<file path="src/rtl/obstacle_scheduler_pkg.sv">
// obstacle_scheduler_pkg: shared slot geometry, screen constants and mode/state encodings
package obstacle_scheduler_pkg;
  localparam int NUM_OBS = 10;
  localparam int XW = 10;
  localparam int YW = 9;
  localparam int X_STRIDE = 20;
  localparam int Y_STRIDE = 18;
  localparam int SCREEN_W = 640;
  localparam int SCREEN_H = 480;
  localparam int UPPER_BOUND = 20;
  localparam int LOWER_BOUND = 460;
  localparam int SPAWN_Y_BASE = 24;
  localparam int SPAWN_H_MIN = 40;
  localparam int SPAWN_H_STEP = 20;
  typedef enum logic [1:0] {GM_INIT = 2'b00, GM_RUN = 2'b01, GM_PAUSE = 2'b10, GM_OVER = 2'b11} gamemode_e;
  typedef enum logic [1:0] {IDLE, SCROLL, SPAWN, DONE} state_e;
  typedef struct packed {
    logic [XW-1:0] xl;
    logic [XW-1:0] xr;
    logic [YW-1:0] yt;
    logic [YW-1:0] yb;
  } slot_t;
endpackage

</file>
<file path="src/rtl/obstacle_scheduler_lfsr16.sv">
// lfsr16: 16-bit Fibonacci LFSR, taps 16,14,13,11, steps when en is high
module lfsr16 #(
  parameter logic [15:0] SEED = 16'hACE1
) (
  input  logic        clk,
  input  logic        rst,
  input  logic        en,
  output logic [15:0] q
);
  always_ff @(posedge clk) begin
    if (rst) q <= SEED;
    else if (en) q <= {q[14:0], q[15] ^ q[13] ^ q[12] ^ q[10]};
  end
endmodule

</file>
<file path="src/rtl/obstacle_scheduler.sv">
// obstacle_scheduler: per-frame scroll of obstacle slots plus periodic LFSR-driven spawn
module obstacle_scheduler #(
  parameter int          NUM_OBS        = obstacle_scheduler_pkg::NUM_OBS,
  parameter int          SCROLL_STEP    = 2,
  parameter int          SPAWN_INTERVAL = 90,
  parameter int          OBS_W          = 40,
  parameter logic [15:0] LFSR_SEED      = 16'hACE1
) (
  input  logic                                                clk,
  input  logic                                                rst,
  input  logic                                                frame_tick,
  input  logic [1:0]                                          gamemode,
  output logic [NUM_OBS*obstacle_scheduler_pkg::X_STRIDE-1:0] obstacle_x,
  output logic [NUM_OBS*obstacle_scheduler_pkg::Y_STRIDE-1:0] obstacle_y,
  output logic                                                busy
);
  import obstacle_scheduler_pkg::*;
  localparam logic [6:0] CNT_TOP = 7'(SPAWN_INTERVAL - 1);
  localparam logic [XW-1:0] STEP = XW'(SCROLL_STEP);
  state_e state_q, state_d;
  logic [3:0] idx_q, idx_d, free_idx;
  logic [6:0] cnt_q, cnt_d;
  slot_t slot_q [NUM_OBS];
  slot_t slot_d [NUM_OBS];
  slot_t cur, scr, spn;
  logic [15:0] lfsr;
  logic [4:0] lfsr_unused;
  logic accept, free_found;
  assign accept = state_q == IDLE && frame_tick && gamemode == GM_RUN;
  assign busy = state_q != IDLE;
  assign lfsr_unused = lfsr[15:11];
  lfsr16 #(.SEED(LFSR_SEED)) u_lfsr (.clk(clk), .rst(rst), .en(accept), .q(lfsr));
  // x_right==0 marks a free slot, since active slots always keep x_left<x_right
  always_comb begin
    free_idx = '0;
    free_found = 1'b0;
    for (int i = NUM_OBS - 1; i >= 0; i--)
      if (slot_q[i].xr == '0) begin
        free_idx = 4'(i);
        free_found = 1'b1;
      end
    cur = slot_q[idx_q];
    scr = '0;
    if (cur.xr > STEP) begin
      scr = cur;
      scr.xr = cur.xr - STEP;
      scr.xl = cur.xl >= STEP ? cur.xl - STEP : '0;
    end
    spn.xl = XW'(SCREEN_W - OBS_W);
    spn.xr = XW'(SCREEN_W);
    spn.yt = YW'(SPAWN_Y_BASE) + YW'(lfsr[7:0]);
    spn.yb = spn.yt + YW'(SPAWN_H_MIN) + YW'(SPAWN_H_STEP * lfsr[10:8]);
  end
  always_comb begin
    state_d = state_q;
    idx_d = idx_q;
    cnt_d = cnt_q;
    slot_d = slot_q;
    if (gamemode == GM_INIT) begin
      state_d = IDLE;
      idx_d = '0;
      cnt_d = '0;
      for (int i = 0; i < NUM_OBS; i++) slot_d[i] = '0;
    end else begin
      case (state_q)
        IDLE: if (accept) begin
          state_d = SCROLL;
          idx_d = '0;
          cnt_d = cnt_q == CNT_TOP ? cnt_q : cnt_q + 7'd1;
        end
        SCROLL: begin
          slot_d[idx_q] = scr;
          idx_d = idx_q + 4'd1;
          state_d = idx_q == 4'(NUM_OBS - 1) ? SPAWN : SCROLL;
        end
        SPAWN: begin
          if (cnt_q == CNT_TOP && free_found) begin
            slot_d[free_idx] = spn;
            cnt_d = '0;
          end
          state_d = DONE;
        end
        default: state_d = IDLE;
      endcase
    end
  end
  always_ff @(posedge clk) begin
    if (rst) begin
      state_q <= IDLE;
      idx_q <= '0;
      cnt_q <= '0;
      for (int i = 0; i < NUM_OBS; i++) slot_q[i] <= '0;
    end else begin
      state_q <= state_d;
      idx_q <= idx_d;
      cnt_q <= cnt_d;
      slot_q <= slot_d;
    end
  end
  always_comb begin
    obstacle_x = '0;
    obstacle_y = '0;
    for (int i = 0; i < NUM_OBS; i++) begin
      obstacle_x[i*X_STRIDE +: XW] = slot_q[i].xl;
      obstacle_x[i*X_STRIDE+XW +: XW] = slot_q[i].xr;
      obstacle_y[i*Y_STRIDE +: YW] = slot_q[i].yt;
      obstacle_y[i*Y_STRIDE+YW +: YW] = slot_q[i].yb;
    end
  end
endmodule
</file>
<file path="config.mk">
export PLATFORM = asap7
export DESIGN_NAME = obstacle_scheduler
export DESIGN_NICKNAME = d
export VERILOG_FILES = /design/src/rtl/obstacle_scheduler_pkg.sv /design/src/rtl/obstacle_scheduler_lfsr16.sv /design/src/rtl/obstacle_scheduler.sv
export SDC_FILE = /design/constraint.sdc
export NUM_CORES = 1
export LEC_CHECK = 0
export BUFFER_PORTS_ARGS = -buffer_cell BUFx3_ASAP7_75t_R
export CAP_MARGIN = 30
export CORE_ASPECT_RATIO = 0.75
export CORE_UTILIZATION = 60
export CORNER = BC
export CTS_BUF_LIST = BUFx2_ASAP7_75t_R BUFx4_ASAP7_75t_R BUFx8_ASAP7_75t_R
export DETAILED_ROUTE_END_ITERATION = 10
export PLACE_DENSITY = 0.92
export SLEW_MARGIN = 10
export SYNTH_ARGS = -nofsm -noshare
export SYNTH_HDL_FRONTEND = slang
export SYNTH_SLANG_ARGS = --single-unit
</file>
<file path="constraint.sdc">
# times in ps, capacitances in fF
create_clock -name clk -period 640 [get_ports clk]
set_input_delay 32 -clock clk [delete_from_list [all_inputs] [get_ports clk]]
set_output_delay 32 -clock clk [all_outputs]
set_load 2 [all_outputs]
</file>
==> results.toml <==
[run_status]
status = "complete, no violations"

[sta]
slew_violations = 0
min_period_ps = 510
fin_worst_skew_ps = 5.30
timing.hold.ws_ps = 12.3
worst_slew_pin_slew_ps = 269
setup_viol = 0
setup_ws_ps = 130
rsz0062_at_grt = "false"
hold_violations = 0
tns_ps = 0
max_freq_mhz = 1960
relSlewSlack_pct = 16.1
fin_crit_sh_pct = 79.6

[pwr]
pwr-share-seq_pct = 51.7
p_per_area_nw_per_um2 = 5260
ir_drop_mv = 2.64
comb_power_share_pct = 7.8
p_switching_mw = 0.455
p_total_mw = 1.89
leakagePower_nw = 260
switching_share_pct = 24.1
p_int_mw = 1.43
power_frac_clock_pct = 40.5

[global_routing]
grt_util_m2_pct = 42.2
grt_max_degree = 121
track_usage_pct = 18.9
busiest_layer = "M2"
use_m3_pct = 33.9
grt_first_pass_wirelength_mm = 15.0
overflow = 0
grt_use_m4_pct = 12.3
first_global_vias = 25000

[clock_tree]
cts_htree_levels = 2
clkLatencyLatePin_ps = 68
cts_tree = "done"
cts.clk_slew.worst_paths_ps = 12
cts_buffers = 46
cts_hold_buffers = 2
clk_path_buf_depth = 3
postCtsSetupBuffers = 0
cts_resized = 0
cts_sinks = 409
cts-root-buf = "BUFx8"

[yosys]
ys_warn_count = 1
synth_area_leaders = "DFFHQNx1, OA211x2, AO221x1, AO32x1, INVx1"
seq_area_frac_synth_pct = 36.8
synth_fp_nets = 2645
yosys_register_bits = 409
synth_top_area_share_pct = 36.8
synth-main-ff-cell = "DFFHQNx1"
synth_async_sr_flop_share_pct = 0
syn_inst = 2637
synth_largest_area_cell = "DFFHQNx1"
synth_cell_type_count = 40
syn_area_um2 = 324
synth_area_per_cell_um2 = 0.123

[floorplan]
initial_utilization_pct = 60.6
die_x_um = 28.8
core_um2 = 535
die-area_um2 = 638
dieHeight_um = 22.1
rows = 74
boundaryPins = 386

[layout]
utilization_pct = 67.1
fin_cells = 3068
n_fill_cell = 2483
final_common_cell = "INVx1"
drive_above_1_share_pct = 35.8
antennaDiodeCount = 0
layout_common_cells = "INVx1, DFFHQNx1, BUFx3, OA211x2, NAND2x1"
area_growth_pct = 10.7
final_nets = 2862
fin_area_um2 = 359

[placement]
dpl.cell_count = 2988
io_buffer_count = 385
placed_area_um2 = 347
dp_hpwl_mm = 7.72
pre_cts_slack_ps = 137
gp_congestion = 0.674

[route]
wirelength_mm = 10.6
viasPerCell = 9.71
drc = 0
detail_route.wl_per_cell_um = 3.46
route.antenna.remaining_nets = 0
vias = 29800
first_pass_iters = 5
drt_iter0_markers = 1152

[setup_path]
critical_path_peak_fanout = 63
start_kind = "flip-flop"
arrival_ps = 574
required_ps = 705
slowest_stage = "DFFHQNx2"
worstPathCellList = "INVx3 -> OA211x2 -> OR4x1 -> OA211x2 -> OR4x2 -> OR4x2 -> OA21x2 -> AND2x2 -> AO32x1"
cpLargestDelayFamily = "simple AND/OR/NAND/NOR gates"
crit_buf_inv = 1
cp_slowest_stage_delay_ps = 74
path_class = "flip-flop to flip-flop"
cp-end-kind = "flip-flop"

[min_path]
hold_class = "input pin to flip-flop"

[run]
timing.max_cap.violations = 0
-- metal layers --
metal	wire length (um)	part of all wire [%]
M2	2850	27
M3	4450	42
M4	2740	26
M5	546	5.1
M6	34	0.32
M7	0	0
-- worst paths after layout --
check,from,endpoint,slack (ps),depth (start not counted)
worst max-delay path,idx_q[0],obstacle_x[101],130,9
worst min-delay path,rst,u_lfsr.q[0],12,4
worst max register to register,idx_q[0],obstacle_x[101],130,9
worst min register to register,obstacle_x[20],obstacle_x[20],42,1
-- layout make-up --
cell class,instances,area [um2],share of cell area (%)
well taps,186,5.42,1.51
repair buffers,407,36.2,10.1
inverters,425,18.6,5.19
multi-input cells,1565,168,46.9
flip-flops and latches,409,119,33.2
clock buffers,76,10.9,3.05
-- flip-flops by register name, summed over array words and instances, names as in the netlist --
name	flops
cnt_q	7
idx_q	4
obstacle_x	200
obstacle_y	180
state_q	2
u_lfsr.q	16
-- cell usage after synthesis (7+ instances only) --
cell type and count:
OR2x2 12, INVx1 424, XOR2x2 7, AO21x1 200
BUFx3 13, AND2x2 116, NOR2x1 82, NAND2x1 205
OR3x1 34, XNOR2x2 18, AND3x1 77, DFFHQNx1 409
OA211x2 290, BUFx2 220, AO32x1 161, AO222x2 8
NAND3x1 8, OA21x2 75, AOI221x1 8, OR4x1 13
AND4x1 32, AO221x1 137, OAI22x1 28, OAI21x1 15
-- worst min-delay path: stages --
cell and delay [ps]:
BUFx2 11, BUFx3 13, BUFx2 19, AO21x1 15
-- power by group through the flow --
stage                     logic, mW  registers, mW  clock network (mW)
after floorplan               0.123           1.00                   0
after global placement        0.137           1.01                   0
after detailed placement      0.139           1.01                   0
after CTS                     0.140          0.977               0.751
after global routing          0.148          0.976               0.783
final                         0.148          0.977               0.765
-- logic make-up after synthesis --
kind of cell             Yosys count  share of synthesized area, %
AO/OA/AOI/OAI                    943                          33.8
XOR/XNOR                          25                          1.24
adder cells (fa/ha/maj)            4                         0.229
buffers and inverters            663                          11.3
flip-flops                       409                          36.8
AND/OR/NAND/NOR                  593                          16.6
Power figures use the tool's default switching activity.
